[config.mk]
export PLATFORM = ihp-sg13g2
export DESIGN_NAME = mem_access_stage_flat
export DESIGN_NICKNAME = d
export VERILOG_FILES = /design/src/rtl/mem_access_stage_pkg.sv /design/src/rtl/mem_access_stage_if.sv /design/src/rtl/mem_lane_align.sv /design/src/rtl/mem_access_stage.sv /design/src/flat_wrapper.sv
export SDC_FILE = /design/constraint.sdc
export NUM_CORES = 1
export LEC_CHECK = 0
export BUFFER_PORTS_ARGS = -buffer_cell sg13g2_buf_2
export CELL_PAD_IN_SITES_DETAIL_PLACEMENT = 1
export CELL_PAD_IN_SITES_GLOBAL_PLACEMENT = 2
export CORE_MARGIN = 22
export CORE_UTILIZATION = 32
export DETAILED_ROUTE_END_ITERATION = 10
export PLACE_DENSITY_LB_ADDON = 0.15
export SKIP_LAST_GASP = 1
export SYNTH_ARGS = -nofsm -noshare
export SYNTH_HDL_FRONTEND = slang
export SYNTH_SLANG_ARGS = --single-unit
[constraint.sdc]
create_clock -name clk -period 2.6 [get_ports clk]
set_input_delay 0 -clock clk [delete_from_list [all_inputs] [get_ports clk]]
set_output_delay 0 -clock clk [all_outputs]
set_load 0.02 [all_outputs]
[src/rtl/mem_access_stage_pkg.sv]
// Shared widths, size codes, FSM encoding and capture payload for the MEM-stage access unit.
package mem_access_stage_pkg;

  localparam int unsigned WIDTH  = 32;
  localparam int unsigned NLANES = 4;
  localparam int unsigned REG_W  = 5;
  localparam int unsigned SIZE_W = 2;

  localparam logic [SIZE_W-1:0] SZ_BYTE = 2'b00;
  localparam logic [SIZE_W-1:0] SZ_HALF = 2'b01;
  localparam logic [SIZE_W-1:0] SZ_WORD = 2'b10;

  typedef enum logic [1:0] {
    ST_IDLE = 2'd0,
    ST_REQ  = 2'd1,
    ST_RESP = 2'd2
  } state_e;

  typedef struct packed {
    logic              valid;
    logic              memread;
    logic              memwrite;
    logic [SIZE_W-1:0] size;
    logic              unsigned_ld;
    logic              regwrite;
    logic              memtoreg;
    logic [WIDTH-1:0]  aluout;
    logic [WIDTH-1:0]  writedata;
    logic [REG_W-1:0]  regaddr;
  } cap_t;

  // Half needs addr[0]=0; word (and the 2'b11 alias) needs addr[1:0]=0.
  function automatic logic is_misaligned(input logic [SIZE_W-1:0] size, input logic [1:0] lane);
    logic mis;
    case (size)
      SZ_BYTE: mis = 1'b0;
      SZ_HALF: mis = lane[0];
      default: mis = (lane != 2'b00);
    endcase
    return mis;
  endfunction

endpackage

[src/rtl/mem_access_stage_if.sv]
// Data-memory req/gnt + rvalid bus between the MEM stage and the data memory.
interface mem_access_stage_if;
  import mem_access_stage_pkg::*;

  logic             dmem_req;
  logic             dmem_we;
  logic [WIDTH-1:0] dmem_addr;
  logic [NLANES-1:0] dmem_be;
  logic [WIDTH-1:0] dmem_wdata;
  logic             dmem_gnt;
  logic [WIDTH-1:0] dmem_rdata;
  logic             dmem_rvalid;

  modport master (
    output dmem_req, dmem_we, dmem_addr, dmem_be, dmem_wdata,
    input  dmem_gnt, dmem_rdata, dmem_rvalid
  );

  modport slave (
    input  dmem_req, dmem_we, dmem_addr, dmem_be, dmem_wdata,
    output dmem_gnt, dmem_rdata, dmem_rvalid
  );
endinterface

[src/rtl/mem_lane_align.sv]
// Little-endian byte-lane steering: store replication/byte enables and load extraction/extension.
module mem_lane_align
  import mem_access_stage_pkg::*;
(
  input  logic [1:0]        lane,
  input  logic [SIZE_W-1:0] size,
  input  logic              unsigned_ld,
  input  logic [WIDTH-1:0]  wdata,
  input  logic [WIDTH-1:0]  rdata,
  output logic [NLANES-1:0] be_c,
  output logic [WIDTH-1:0]  wdata_c,
  output logic [WIDTH-1:0]  rdata_c
);

  logic [7:0]  byte_v;
  logic [15:0] half_v;

  always_comb begin
    be_c    = 4'b1111;
    wdata_c = wdata;
    case (size)
      SZ_BYTE: begin
        be_c    = 4'b0001 << lane;
        wdata_c = {4{wdata[7:0]}};
      end
      SZ_HALF: begin
        be_c    = lane[1] ? 4'b1100 : 4'b0011;
        wdata_c = {2{wdata[15:0]}};
      end
      default: begin
        be_c    = 4'b1111;
        wdata_c = wdata;
      end
    endcase
  end

  assign byte_v = rdata[{lane, 3'b000} +: 8];
  assign half_v = rdata[{lane[1], 4'b0000} +: 16];

  always_comb begin
    rdata_c = rdata;
    case (size)
      SZ_BYTE: rdata_c = unsigned_ld ? {24'd0, byte_v} : {{24{byte_v[7]}}, byte_v};
      SZ_HALF: rdata_c = unsigned_ld ? {16'd0, half_v} : {{16{half_v[15]}}, half_v};
      default: rdata_c = rdata;
    endcase
  end

endmodule

[src/rtl/mem_access_stage.sv]
// MEM-stage load/store unit: stalls the pipe while one data-memory access is outstanding
// and feeds MEM2WB combinationally from either the live EX/MEM fields or the capture register.
module mem_access_stage
  import mem_access_stage_pkg::*;
(
  input  logic              clk,
  input  logic              rst,
  input  logic              valid_in,
  input  logic              memread_in,
  input  logic              memwrite_in,
  input  logic [SIZE_W-1:0] size_in,
  input  logic              unsigned_in,
  input  logic              regwrite_in,
  input  logic              memtoreg_in,
  input  logic [WIDTH-1:0]  aluout_in,
  input  logic [WIDTH-1:0]  writedata_in,
  input  logic [REG_W-1:0]  regaddr_in,
  output logic              stall_mem,
  output logic              misalign_mem,
  output logic              regwrite_mem,
  output logic              memtoreg_mem,
  output logic [WIDTH-1:0]  aluout_mem,
  output logic [WIDTH-1:0]  readdata_mem,
  output logic [REG_W-1:0]  regaddr_mem,
  mem_access_stage_if.master dmem
);

  state_e state_q, state_d;
  cap_t   cap_q, cap_d;

  logic              mem_op_c;
  logic              misaligned_c;
  logic              is_load_c;
  logic [NLANES-1:0] be_c;
  logic [WIDTH-1:0]  wdata_c;
  logic [WIDTH-1:0]  rdata_c;

  assign mem_op_c     = valid_in & (memread_in | memwrite_in);
  assign misaligned_c = is_misaligned(size_in, aluout_in[1:0]);
  // An op flagged both read and write is handled as a store.
  assign is_load_c    = cap_q.memread & ~cap_q.memwrite;

  mem_lane_align u_lane_align (
    .lane        (cap_q.aluout[1:0]),
    .size        (cap_q.size),
    .unsigned_ld (cap_q.unsigned_ld),
    .wdata       (cap_q.writedata),
    .rdata       (dmem.dmem_rdata),
    .be_c        (be_c),
    .wdata_c     (wdata_c),
    .rdata_c     (rdata_c)
  );

  always_ff @(posedge clk) begin
    if (rst) begin
      state_q <= ST_IDLE;
      cap_q   <= '0;
    end else begin
      state_q <= state_d;
      cap_q   <= cap_d;
    end
  end

  always_comb begin
    state_d         = state_q;
    cap_d           = cap_q;
    stall_mem       = 1'b0;
    misalign_mem    = 1'b0;
    regwrite_mem    = 1'b0;
    memtoreg_mem    = 1'b0;
    aluout_mem      = '0;
    readdata_mem    = '0;
    regaddr_mem     = '0;
    dmem.dmem_req   = 1'b0;
    dmem.dmem_we    = 1'b0;
    dmem.dmem_addr  = '0;
    dmem.dmem_be    = '0;
    dmem.dmem_wdata = '0;

    if (!rst) begin
      case (state_q)
        ST_IDLE: begin
          if (mem_op_c && misaligned_c) begin
            misalign_mem = 1'b1;
            aluout_mem   = aluout_in;
            regaddr_mem  = regaddr_in;
          end else if (mem_op_c) begin
            cap_d = '{valid: valid_in, memread: memread_in, memwrite: memwrite_in,
                      size: size_in, unsigned_ld: unsigned_in, regwrite: regwrite_in,
                      memtoreg: memtoreg_in, aluout: aluout_in, writedata: writedata_in,
                      regaddr: regaddr_in};
            stall_mem = 1'b1;
            state_d   = ST_REQ;
          end else begin
            regwrite_mem = valid_in & regwrite_in;
            memtoreg_mem = memtoreg_in;
            aluout_mem   = aluout_in;
            regaddr_mem  = regaddr_in;
          end
        end

        ST_REQ: begin
          dmem.dmem_req   = 1'b1;
          dmem.dmem_we    = ~is_load_c;
          dmem.dmem_addr  = {cap_q.aluout[WIDTH-1:2], 2'b00};
          dmem.dmem_be    = be_c;
          dmem.dmem_wdata = wdata_c;
          if (dmem.dmem_gnt && !is_load_c) begin
            regwrite_mem = cap_q.valid & cap_q.regwrite;
            memtoreg_mem = cap_q.memtoreg;
            aluout_mem   = cap_q.aluout;
            regaddr_mem  = cap_q.regaddr;
            state_d      = ST_IDLE;
          end else if (dmem.dmem_gnt) begin
            stall_mem = 1'b1;
            state_d   = ST_RESP;
          end else begin
            stall_mem = 1'b1;
          end
        end

        ST_RESP: begin
          if (dmem.dmem_rvalid) begin
            regwrite_mem = cap_q.valid & cap_q.regwrite;
            memtoreg_mem = cap_q.memtoreg;
            aluout_mem   = cap_q.aluout;
            regaddr_mem  = cap_q.regaddr;
            readdata_mem = rdata_c;
            state_d      = ST_IDLE;
          end else begin
            stall_mem = 1'b1;
          end
        end

        default: state_d = ST_IDLE;
      endcase
    end
  end

endmodule
[src/flat_wrapper.sv]
// flat-port wrapper written by rule: the top's interface ports become plain ports
module mem_access_stage_flat import mem_access_stage_pkg::*;
  (clk, rst, valid_in, memread_in, memwrite_in, size_in, unsigned_in, regwrite_in, memtoreg_in, aluout_in, writedata_in, regaddr_in, stall_mem, misalign_mem, regwrite_mem, memtoreg_mem, aluout_mem, readdata_mem, regaddr_mem, dmem_dmem_req, dmem_dmem_we, dmem_dmem_addr, dmem_dmem_be, dmem_dmem_wdata, dmem_dmem_gnt, dmem_dmem_rdata, dmem_dmem_rvalid);
  mem_access_stage_if dmem_i ();
  input  logic clk;
  input  logic rst;
  input  logic valid_in;
  input  logic memread_in;
  input  logic memwrite_in;
  input  logic [SIZE_W-1:0] size_in;
  input  logic unsigned_in;
  input  logic regwrite_in;
  input  logic memtoreg_in;
  input  logic [WIDTH-1:0] aluout_in;
  input  logic [WIDTH-1:0] writedata_in;
  input  logic [REG_W-1:0] regaddr_in;
  output logic stall_mem;
  output logic misalign_mem;
  output logic regwrite_mem;
  output logic memtoreg_mem;
  output logic [WIDTH-1:0] aluout_mem;
  output logic [WIDTH-1:0] readdata_mem;
  output logic [REG_W-1:0] regaddr_mem;
  output wire logic [$bits(dmem_i.dmem_req)-1:0] dmem_dmem_req;
  output wire logic [$bits(dmem_i.dmem_we)-1:0] dmem_dmem_we;
  output wire logic [$bits(dmem_i.dmem_addr)-1:0] dmem_dmem_addr;
  output wire logic [$bits(dmem_i.dmem_be)-1:0] dmem_dmem_be;
  output wire logic [$bits(dmem_i.dmem_wdata)-1:0] dmem_dmem_wdata;
  input wire logic [$bits(dmem_i.dmem_gnt)-1:0] dmem_dmem_gnt;
  input wire logic [$bits(dmem_i.dmem_rdata)-1:0] dmem_dmem_rdata;
  input wire logic [$bits(dmem_i.dmem_rvalid)-1:0] dmem_dmem_rvalid;
  assign dmem_dmem_req = dmem_i.dmem_req;
  assign dmem_dmem_we = dmem_i.dmem_we;
  assign dmem_dmem_addr = dmem_i.dmem_addr;
  assign dmem_dmem_be = dmem_i.dmem_be;
  assign dmem_dmem_wdata = dmem_i.dmem_wdata;
  assign dmem_i.dmem_gnt = dmem_dmem_gnt;
  assign dmem_i.dmem_rdata = dmem_dmem_rdata;
  assign dmem_i.dmem_rvalid = dmem_dmem_rvalid;
  mem_access_stage u_core (.clk(clk), .rst(rst), .valid_in(valid_in), .memread_in(memread_in), .memwrite_in(memwrite_in), .size_in(size_in), .unsigned_in(unsigned_in), .regwrite_in(regwrite_in), .memtoreg_in(memtoreg_in), .aluout_in(aluout_in), .writedata_in(writedata_in), .regaddr_in(regaddr_in), .stall_mem(stall_mem), .misalign_mem(misalign_mem), .regwrite_mem(regwrite_mem), .memtoreg_mem(memtoreg_mem), .aluout_mem(aluout_mem), .readdata_mem(readdata_mem), .regaddr_mem(regaddr_mem), .dmem(dmem_i));
endmodule
## Yosys cells after proc, flatten, opt, wreduce, memory -nomap -nowiden

Cells that the tools add are included.
W data, S select, Z words.

| cells by class | value |
|---|---|
| equality and inequality tests | 8 |
| shift-type cells | 3 |
| muxes and demuxes | 59 |
| bitwise operators | 8 |
| reductions and logical operators | 9 |

Operator list:

| cell | number |
|---|---|
| $mux W32 | 14 |
| $pmux W32 S2 | 2 |
| $pmux W32 S3 | 1 |
| $shiftx A32 B6 Y16 | 1 |
| $shiftx A32 B6 Y8 | 1 |
| $mux W5 | 5 |
| $mux W1 | 22 |
| $pmux W5 S3 | 1 |
| $mux W4 | 3 |
| $mux W2 | 5 |
| $pmux W1 S3 | 3 |
| $pmux W4 S2 | 1 |
| $eq A2 B1 Y1 const B | 3 |
| $logic_not A2 Y1 | 3 |
| $pmux W2 S3 | 1 |
| $and A1 B1 Y1 | 4 |
| $ne A2 B2 Y1 const B | 2 |
| $reduce_and A4 Y1 | 1 |
| $shl A1 B2 Y4 const A | 1 |
| $ne A3 B2 Y1 const B | 1 |
| $not A1 Y1 | 3 |
| $reduce_and A3 Y1 | 1 |
| $eq A2 B2 Y1 const B | 1 |
| $logic_and A1 B1 Y1 | 2 |
| 5 further kinds | 5 |

| word-level totals | value |
|---|---|
| register bits | 79 |
| input port bits | 113 |
| logic and storage cells | 98 |

## Logic depth before layout (Yosys ltp)

Gate-level depths: netlist (run 1).

| logic depth | value |
|---|---|
| word-level depth | 7 |
| mapped depth | 8 |
| depth with buffers taken out | 5 |

## Cells and area by module

From an unflattened synthesis (run 1), not the netlist that was laid out.

| unflattened totals | value |
|---|---|
| cell total of the unflattened synthesis | 794 |
| area, all modules | 10,962.0 µm² |

Modules (own cells, without submodules):

| module | instances | cells an instance | area an instance (µm²) | seq. area each (µm²) |
|---|---|---|---|---|
| mem_access_stage | 1 | 603 | 9,086.4 | 3,870.1 |
| mem_lane_align | 1 | 191 | 1,875.5 | 0.0 |

## Worst setup path before layout (run 1)

OpenSTA, ideal clock, no wires.

| timing | value |
|---|---|
| path kind | register -> output |
| from | reg u_core.cap_q[38] in the netlist's numbering |
| to | out readdata_mem[10] |
| arrival time | 0.929 ns |
| required time | 2.600 ns |
| path slack | 1.671 ns |
| cell stages (with the launch flop) | 8 |
| cell sequence | dfrbpq_1 -> buf_4 -> nor2b_1 -> buf_4 -> and2_1 -> buf_2 -> a21oi_1 -> o21ai_1 |

| between the ends | value |
|---|---|
| cells in the longest elaborated chain, start to end | 6 |
| elaborated cells between the ends (all ways) | 8 |

RTL lines:

| item | line | RTL |
|---|---|---|
| start, declared | mem_access_stage.sv:29 | `cap_t cap_q, cap_d;` |
| start signal, assigned | mem_access_stage.sv:60 | `cap_q <= cap_d;` |
| $shiftx A32 B6 Y16 or $shiftx A32 B6 Y8 (tied branches) | mem_lane_align.sv:38, mem_lane_align.sv:37 |  |
| $mux W32 (on tied branches) | mem_lane_align.sv:44, mem_lane_align.sv:43 |  |
| $pmux W32 S2 * | mem_lane_align.sv:42 | `case (size)` |
| $mux W32 * | mem_access_stage.sv:123 | `if (dmem.dmem_rvalid) begin` |
| $mux W32 * | mem_access_stage.sv:81 | `case (state_q)` |
| $mux W32 * | mem_access_stage.sv:80 | `if (!rst) begin` |
| end, declared | flat_wrapper.sv:22 | `output logic [WIDTH-1:0] readdata_mem;` |

Mark *: on every way between the ends. The rest lies on a longest branch, timed or not.

## Final worst setup path (run 1)

| timing | value |
|---|---|
| from | reg u_core.state_q[1] |
| to | out aluout_mem[12] |

| between the ends | value |
|---|---|
| cells in the longest elaborated chain, start to end | 3 |
| elaborated cells between the ends (all ways) | 5 |

RTL lines:

| item | line | RTL |
|---|---|---|
| start, declared | mem_access_stage.sv:28 | `state_e state_q, state_d;` |
| start signal, assigned | mem_access_stage.sv:59 | `state_q <= state_d;` |
| $eq A2 B2 Y1, or another cell as far along | mem_access_stage.sv:81 |  |
| $pmux W32 S3 * | mem_access_stage.sv:81 |  |
| $mux W32 * | mem_access_stage.sv:80 |  |
| end, declared | flat_wrapper.sv:21 | `output logic [WIDTH-1:0] aluout_mem;` |

Marks and branches as above.

==> impl_metrics.yaml, run 1 <==
die:
  tap_cells: 0
  std_cell_rows: 47
  coreArea_um2: 32000
  start_util_pct: 32.6
  boundaryPins: 256
  die_w_um: 224
  die_h_um: 224
  die_area_um2: 50400
yosys:
  synthTopCellsByCount: "nand2_1, a21oi_1, dfrbpq_1"
  postSynthAreaPerCell_um2: 13.7
  yosysTopAreaCellShare_pct: 37.2
  synthCells: 759
  ys_top_cells_by_area: "dfrbpq_1, a21oi_1, nand2_1, o21ai_1, a22oi_1"
  synth_area_um2: 10400
  synth_most_common_cell: "nand2_1"
  synth_ff_type: "dfrbpq_1"
  synth_seq_cells: 79
  synth.distinct_cells: 33
  synth_warnings: 1
  synth_top_area_cell: "dfrbpq_1"
  ys_seq_area_share_pct: 37.2
clocking:
  root_buffer: "buf_8"
  clkLatencyLatePin_ns: 0.30
  clock_path_buffers: 2
  numCtsBuffers: 17
  clkTransAtPathRegs_ns: 0.03
  cts_tree: "built"
  cts_resized: 0
  htreeDepth: 4
  cts_sinks: 79
grt:
  grt_overflow: 0
  grtUsageTotal_pct: 9.37
  grt_pass1_vias: 7350
  grt_pass1_wl_um: 53400
  grt_max_degree: 17
  antenna_found_initial: 0
min_path:
  hold_class: "in2reg"
final_layout:
  antenna_cells: 0
  drive_above_1_share_pct: 23.0
  area_growth_pct: 44.2
  nNetsFinal: 1312
  n_fill_cell: 2364
  seq_area_um2: 3870
  multi_input_area_um2: 5240
route:
  vias: 6620
  first_pass_iters: 4
  routed-wl-metal3_um: 17100
  drt-total-wl_um: 35800
  metal4_length_um: 375
  wl_metal2_um: 18300
  drc: 0
  drt_iter0_drc: 309
  viasPerCell: 5.53
  antenna_left: 0
  post_drt_wl_per_cell_um: 29.9
timing:
  drv_fanout: 1
  layout_min_cycle_time_ns: 2.04
  relSlewSlack_pct: 80.5
  worst_pin_slew_ns: 0.490
  report.final.slew_viol_count: 0
  hold_viol_final: 0
  rsz0062_at_grt: "no"
  fmax_mhz: 490
  setup_viol: 0
  skew_ns: 0.00578
  tns_ns: 0
  min_period_over_period_pct: 78.6
critical_path:
  crit_path_max_incr_delay_ns: 0.36
  cp_top_family: "buffers and inverters"
  path_max_fanout: 8
  crit_buf_inv: 3
  timing.critical_path.mode_cell: "buf_1"
  crit_chain: "nor2b_2 > nand3_1 > o21ai_1 > buf_1 > buf_1 > a21o_1 > buf_2"
  critPathCaptureType: "primary output"
  arrival_ns: 2.04
  required_ns: 2.60
  criticalPathCategory: "reg2out"
  slowest_stage: "o21ai_1"
  start_kind: "flop"
  r2r_slack_ns: 1.07
power:
  p_leak_nw: 1040
  p_per_area_nw_per_um2: 244
  vdd_drop_max_mv: 9.66
  total_power_mw: 3.66
placement:
  globalplace.congestion: 0.589
  port_buffers: 253
  place_hpwl_um: 29200
run:
  cap_violations: 0
outcome:
  status: "finished with violations"
  violations: "fanout limit"
stage by stage:
step,cells,setup slack (ns),cell area [um^2],utilization (%),hold slack [ns]
5_1_grt,1198,0.314,15000,47.0,0.0667
3_3_place_gp,1102,0.906,13000,40.6,0.176
2_1_floorplan,838,1.67,11000,-,0.0969
6_report,1198,0.558,15000,47.0,0.0637
4_1_cts,1198,0.507,15000,47.0,0.0544
3_5_place_dp,1102,0.830,13000,40.6,0.178
timing repair:
action / in CTS / in global routing
setup buffers: 0 / 0
hold buffers: 78 / 0
hold endpoints to repair: 78 / 0
metal layers:
metal | GRT usage [%] | vias to the layer above | part of all wire, %
Metal1 | - | 3476 | -
Metal2 | 22.3 | 3069 | 51
Metal3 | 15.8 | 73 | 48
Metal4 | 0.0435 | 2 | 1.0
Metal5 | 0 | - | 0.017
path summary, 6_finish.rpt:
kind / from / endpoint / cells after the start
worst max register to register: u_core.state_q[1] / u_core.cap_q[54] / 6
worst min register to register: u_core.cap_q[25] / u_core.cap_q[25] / 2
worst min-delay path: rst / u_core.cap_q[56] / 3
worst max-delay path: u_core.state_q[1] / aluout_mem[12] / 7
cells in the final DEF, fill, tap and decap left out:
| master | instances |
|---|---|
| a21o_1 | 36 |
| a21oi_1 | 90 |
| a221oi_1 | 7 |
| a22oi_1 | 45 |
| and2_1 | 49 |
| and3_1 | 25 |
| and4_1 | 1 |
| buf_1 | 97 |
| buf_16 | 16 |
| buf_2 | 253 |
| buf_8 | 1 |
| dfrbpq_1 | 79 |
| dlygate4sd3_1 | 78 |
| inv_1 | 53 |
| inv_2 | 2 |
| mux2_1 | 17 |
| nand2_1 | 107 |
| nand2b_1 | 3 |
| nand3_1 | 34 |
| nand3b_1 | 1 |
| nand4_1 | 10 |
| nor2_1 | 15 |
| nor2_2 | 1 |
| nor2b_1 | 4 |
| nor2b_2 | 2 |
| nor3_1 | 8 |
| nor3_2 | 1 |
| nor4_1 | 17 |
| o21ai_1 | 59 |
| or2_1 | 4 |
| or3_1 | 1 |
| or4_1 | 1 |
| tiehi | 79 |
| tielo | 2 |
worst min-delay path: stages:
cell     delay, ns
buf_2         0.09
buf_1         0.18
a21oi_1       0.06
logic make-up (layout without fill, tap and decap cells):
group           after synthesis  in the layout  synth area share (%)
compound gates              237            237                  23.0
mux                          17             17                  2.96
simple gates                284            284                  24.3
flops                        79             79                  37.2
buf+inv                     140            500                  12.4
other cells                   2             81                 0.139
sequential cells by signal, summed over array words and instances, names as in the netlist:
register and cells:
u_core.state_q 2, u_core.cap_q 77
power by group:
part | internal (mW) | switching, mW | total [mW]
Clock | 0.921 | 0.406 | 1.33
Combinational | 0.245 | 0.297 | 0.542
Sequential | 1.75 | 0.0459 | 1.79
Total | 2.91 | 0.748 | 3.66
final cells by class:
| cell class | instances | area share (%) |
|---|---|---|
| tie | 81 | 3.91 |
| clock inverter | 1 | 0.0362 |
| timing repair buffer | 428 | 28.4 |
| clock buffer | 17 | 4.99 |
| multi-input combinational | 538 | 34.9 |
| inverter | 54 | 1.98 |
| sequential | 79 | 25.8 |
No activity file was read; power rests on OpenSTA's default activity.
==> inputs of run 2 (changes only) <==
CORE_UTILIZATION = 30   (was 32)
clock period = 2.1 ns   (was 2.6 ns; I/O delays follow)
==> run 2 against run 1 <==
Against the previous run:
- the flow still finishes with violations (fanout limit)
- utilization is 3.1 points lower
- global-route usage shrank 0.33 points
- non-clock buffer count increased by 12
- clock skew down 0.0023 ns
- total power is 24% higher
- final cell count grew 1.0%
- worst hold slack worse by 0.037 ns
- largest cell class unchanged
- highest routed layer is now Metal4
==> impl_metrics.yaml, run 2 (synthesis gave the netlist of run 1 again) <==
run:
  cap_violations: 0
clocking:
  root_buffer: "buf_8"
  clkTransAtPathRegs_ns: 0.03
  postCtsSetupBuffers: 0
  cts_resized: 0
  cts_sinks: 79
  numCtsBuffers: 17
  htreeDepth: 4
  clock_path_buffers: 2
  clkLatencyLatePin_ns: 0.29
  cts_tree: "built"
placement:
  place_hpwl_um: 29600
  globalplace.congestion: 0.568
  port_buffers: 253
final_layout:
  n_fill_cell: 2536
  drive_above_1_share_pct: 23.1
  largest_reg_flops: 77
  antenna_cells: 0
  regMostFlops: "u_core.cap_q"
  final_cell_mix: "buf_2, nand2_1, buf_1"
  final_common_cell: "buf_2"
  multi_input_area_um2: 5240
  area_growth_pct: 45.3
  reg.largest.list: "u_core.cap_q (77), u_core.state_q (2)"
  nNetsFinal: 1324
  seq_area_um2: 3870
  utilization_pct: 43.9
timing:
  report.final.slew_viol_count: 0
  tns_ns: 0
  setup_viol: 0
  skew_ns: 0.00346
  min_period_over_period_pct: 86.2
  worst_pin_slew_ns: 0.412
  drv_fanout: 1
  hold_viol_final: 0
  fmax_mhz: 553
  relSlewSlack_pct: 83.6
  layout_min_cycle_time_ns: 1.81
  rsz0062_at_grt: "no"
route:
  vias: 6676
  drc: 0
  viasPerCell: 5.52
  antenna_left: 0
  drt_iter0_drc: 332
  post_drt_wl_per_cell_um: 30.2
  drt-total-wl_um: 36600
  first_pass_iters: 4
die:
  start_util_pct: 30.2
  std_cell_rows: 49
  tap_cells: 0
  boundaryPins: 256
  die_area_um2: 53100
  die_h_um: 230
  die_w_um: 230
  coreArea_um2: 34500
min_path:
  hold_class: "in2reg"
grt:
  grt_overflow: 0
  grt_max_degree: 17
  grt_pass1_wl_um: 53500
  grt_pass1_vias: 7339
  antenna_found_initial: 0
  grtUsageTotal_pct: 9.04
critical_path:
  required_ns: 2.10
  crit_chain: "nor2b_2 > nand2_1 > o21ai_1 > buf_1 > buf_1 > a21o_1 > buf_2"
  critPathCaptureType: "primary output"
  arrival_ns: 1.81
  slowest_stage: "nand2_1"
  timing.critical_path.mode_cell: "buf_1"
  start_kind: "flop"
  crit_path_max_incr_delay_ns: 0.24
  r2r_slack_ns: 0.77
  criticalPathCategory: "reg2out"
  path_max_fanout: 8
outcome:
  status: "finished with violations"
  violations: "fanout limit"
power:
  vdd_drop_max_mv: 7.05
  p_per_area_nw_per_um2: 300
  p_leak_nw: 1200
run 2: cell types whose count changed in the layout (fill, tap and decap cells not counted), sizes merged:
cell / change
buf: +12
run 2: layout make-up:
class	count	share of cell area (%)
flip-flops and latches	79	25.6
clock inverters	1	0.0360
tie cells	81	3.88
inverters	54	1.97
multi-input cells	538	34.6
clock buffers	17	4.95
repair buffers	440	29.0
run 2: routing by layer:
| metal | up-vias | GRT usage [%] | wire length, um |
|---|---|---|---|
| Metal1 | 3503 | - | - |
| Metal2 | 3096 | 22.5 | 19600 |
| Metal3 | 77 | 14.5 | 16500 |
| Metal4 | 0 | 0 | 460 |
| Metal5 | - | 0 | 0 |
run 2: final timing paths:
path                startpoint  cells after the start                to
max          u_core.state_q[0]                      7    aluout_mem[13]
min                        rst                      3  u_core.cap_q[55]
max reg2reg  u_core.state_q[1]                      5  u_core.cap_q[17]
min reg2reg   u_core.cap_q[26]                      2  u_core.cap_q[26]
run 2: power by group:
group	internal [mW]	total, mW	switching, mW
clock	1.14	1.64	0.504
combinational	0.308	0.683	0.374
sequential	2.16	2.22	0.0550
total	3.61	4.55	0.934
run 2: timing repair:
| item | in CTS | in global routing |
|---|---|---|
| hold buffers | 78 | 0 |
| endpoints found under the setup margin | 0 | 0 |
| endpoints found under the hold margin | 78 | 0 |
run 2: critical path: cells and delay by family, from the launching register on:
| kind | cells | cell delay [ns] |
|---|---|---|
| buffers and inverters | 3 | 0.58 |
| and+or+nand+nor | 2 | 0.40 |
| AOI/OAI and AO/OA | 2 | 0.31 |
| DFF | 1 | 0.22 |
run 2: stage by stage:
| step | hold WS, ns | area (um^2) | worst slack [ns] | power (mW) | cells |
|---|---|---|---|---|---|
| 3_3_place_gp | 0.177 | 13100 | 0.623 | 2.83 | 1114 |
| 2_1_floorplan | 0.0969 | 11000 | 1.17 | 2.60 | 838 |
| 3_5_place_dp | 0.181 | 13100 | 0.562 | 2.83 | 1114 |
| 4_1_cts | 0.0229 | 15100 | 0.237 | 4.59 | 1210 |
| 5_1_grt | 0.0452 | 15100 | 0.0675 | 4.73 | 1210 |
| 6_report | 0.0269 | 15100 | 0.290 | 4.55 | 1210 |
==> inputs of run 3 (changes only) <==
CAP_MARGIN = 20   (was not set)
RECOVER_POWER = 50   (was not set)
==> run 3 against run 2 <==
Against the previous run:
- the run still ends with fanout limit unresolved
- die area is the same
- sequential power barely moved
- global-route usage is the same
- largest cell class unchanged
- worst hold slack about the same
- highest routed layer unchanged
- non-clock buffer count unchanged
- first-iteration DRC count shrank 2.4%
==> impl_metrics.yaml, run 3 (synthesis gave the netlist of run 1 again) <==
outcome:
  status: "finished with violations"
  violations: "fanout limit"
critical_path:
  critPathCaptureType: "primary output"
  timing.critical_path.mode_cell: "buf_1"
  start_kind: "flop"
  crit_chain: "nor2b_2 > nand2_1 > o21ai_1 > buf_1 > buf_1 > a21o_1 > buf_2"
  path_depth: 7
  required_ns: 2.10
  crit_buf_inv: 3
  cp_top_family: "buffers and inverters"
  criticalPathCategory: "reg2out"
  slowest_stage: "nand2_1"
  rr_worst_depth: 5
  arrival_ns: 1.81
  crit_path_max_incr_delay_ns: 0.24
  path_max_fanout: 8
final_layout:
  reg.largest.list: "u_core.cap_q (77), u_core.state_q (2)"
  final_area_um2: 15100
  final_common_cell: "buf_2"
  regMostFlops: "u_core.cap_q"
  drive_above_1_share_pct: 20.3
  n_fill_cell: 2548
  antenna_cells: 0
  seq_area_um2: 3870
  largest_reg_flops: 77
  nNetsFinal: 1324
  multi_input_area_um2: 5230
  area_growth_pct: 44.6
  final_cell_mix: "buf_2, buf_1, nand2_1"
die:
  start_util_pct: 30.2
  die_w_um: 230
  std_cell_rows: 49
  die_area_um2: 53100
  coreArea_um2: 34500
  boundaryPins: 256
  tap_cells: 0
  die_h_um: 230
grt:
  grt_max_degree: 17
  grt_pass1_vias: 7339
  grt_overflow: 0
  grt_pass1_wl_um: 53500
  antenna_found_initial: 0
  grtUsageTotal_pct: 9.04
clocking:
  clock_path_buffers: 2
  clkTransAtPathRegs_ns: 0.03
  htreeDepth: 4
  clkLatencyLatePin_ns: 0.29
  cts_tree: "built"
  root_buffer: "buf_8"
  cts_resized: 0
  numCtsBuffers: 17
  cts_sinks: 79
timing:
  setup_viol: 0
  skew_ns: 0.00325
  worst_pin_slew_ns: 0.412
  rsz0062_at_grt: "no"
  min_period_over_period_pct: 86.2
  report.final.slew_viol_count: 0
  relSlewSlack_pct: 83.6
  tns_ns: 0
  hold_viol_final: 0
  drv_fanout: 1
  layout_min_cycle_time_ns: 1.81
  fmax_mhz: 552
route:
  drc: 0
  vias: 6687
  antenna_left: 0
  first_pass_iters: 4
  drt-total-wl_um: 36600
  post_drt_wl_per_cell_um: 30.2
  viasPerCell: 5.53
  drt_iter0_drc: 324
min_path:
  hold_class: "in2reg"
  holdPathStages: 3
placement:
  globalplace.congestion: 0.568
  dpl_cell_area_um2: 13100
  place_hpwl_um: 29600
  port_buffers: 253
power:
  p_per_area_nw_per_um2: 302
  vdd_drop_max_mv: 6.43
  p_leak_nw: 1200
run:
  cap_violations: 0
run 3: area by class of cell:
type / instances / share of cell area, %
Sequential cell: 79 / 25.7
Inverter: 54 / 1.96
Tie cell: 81 / 3.90
Multi-Input combinational cell: 538 / 34.8
Clock inverter: 1 / 0.0361
Clock buffer: 17 / 4.98
Timing Repair Buffer: 440 / 28.7
run 3: worst paths after layout:
| path | from | endpoint | slack, ns |
|---|---|---|---|
| max | u_core.state_q[0] | aluout_mem[13] | 0.29 |
| min | rst | u_core.cap_q[55] | 0.03 |
| max reg2reg | u_core.state_q[1] | u_core.cap_q[17] | 0.77 |
| min reg2reg | u_core.cap_q[26] | u_core.cap_q[26] | 0.29 |
run 3: report_power, final:
part / internal, mW / switching, mW
Clock: 1.14 / 0.505
Sequential: 2.16 / 0.0550
Combinational: 0.304 / 0.375
run 3: per-stage QoR:
stage | util, % | std cells | setup slack, ns | hold slack [ns] | total power, mW
after floorplan | - | 838 | 1.17 | 0.0969 | 2.60
after global placement | 38.0 | 1114 | 0.623 | 0.177 | 2.83
after detailed placement | 38.0 | 1114 | 0.562 | 0.181 | 2.83
after CTS | 43.9 | 1210 | 0.237 | 0.0229 | 4.59
after global routing | 43.7 | 1210 | 0.0675 | 0.0452 | 4.73
final | 43.7 | 1210 | 0.290 | 0.0266 | 4.54
run 3: worst min-delay path: cells and delay by family:
family	cells	cell delay, ns
compound gates	1	0.05
buf+inv	2	0.23
run 3: timing repair:
action	CTS	global route
endpoints found under the hold margin	78	0
setup buffers	0	0
hold buffers	78	0
run 3: per-layer routing:
metal   track usage (%)  wire length [um]  vias to the layer above
Metal5                0                 0                        -
Metal4                0               453                        0
Metal3             14.5             16500                       67
Metal2             22.5             19600                     3119
Metal1                -                 -                     3501
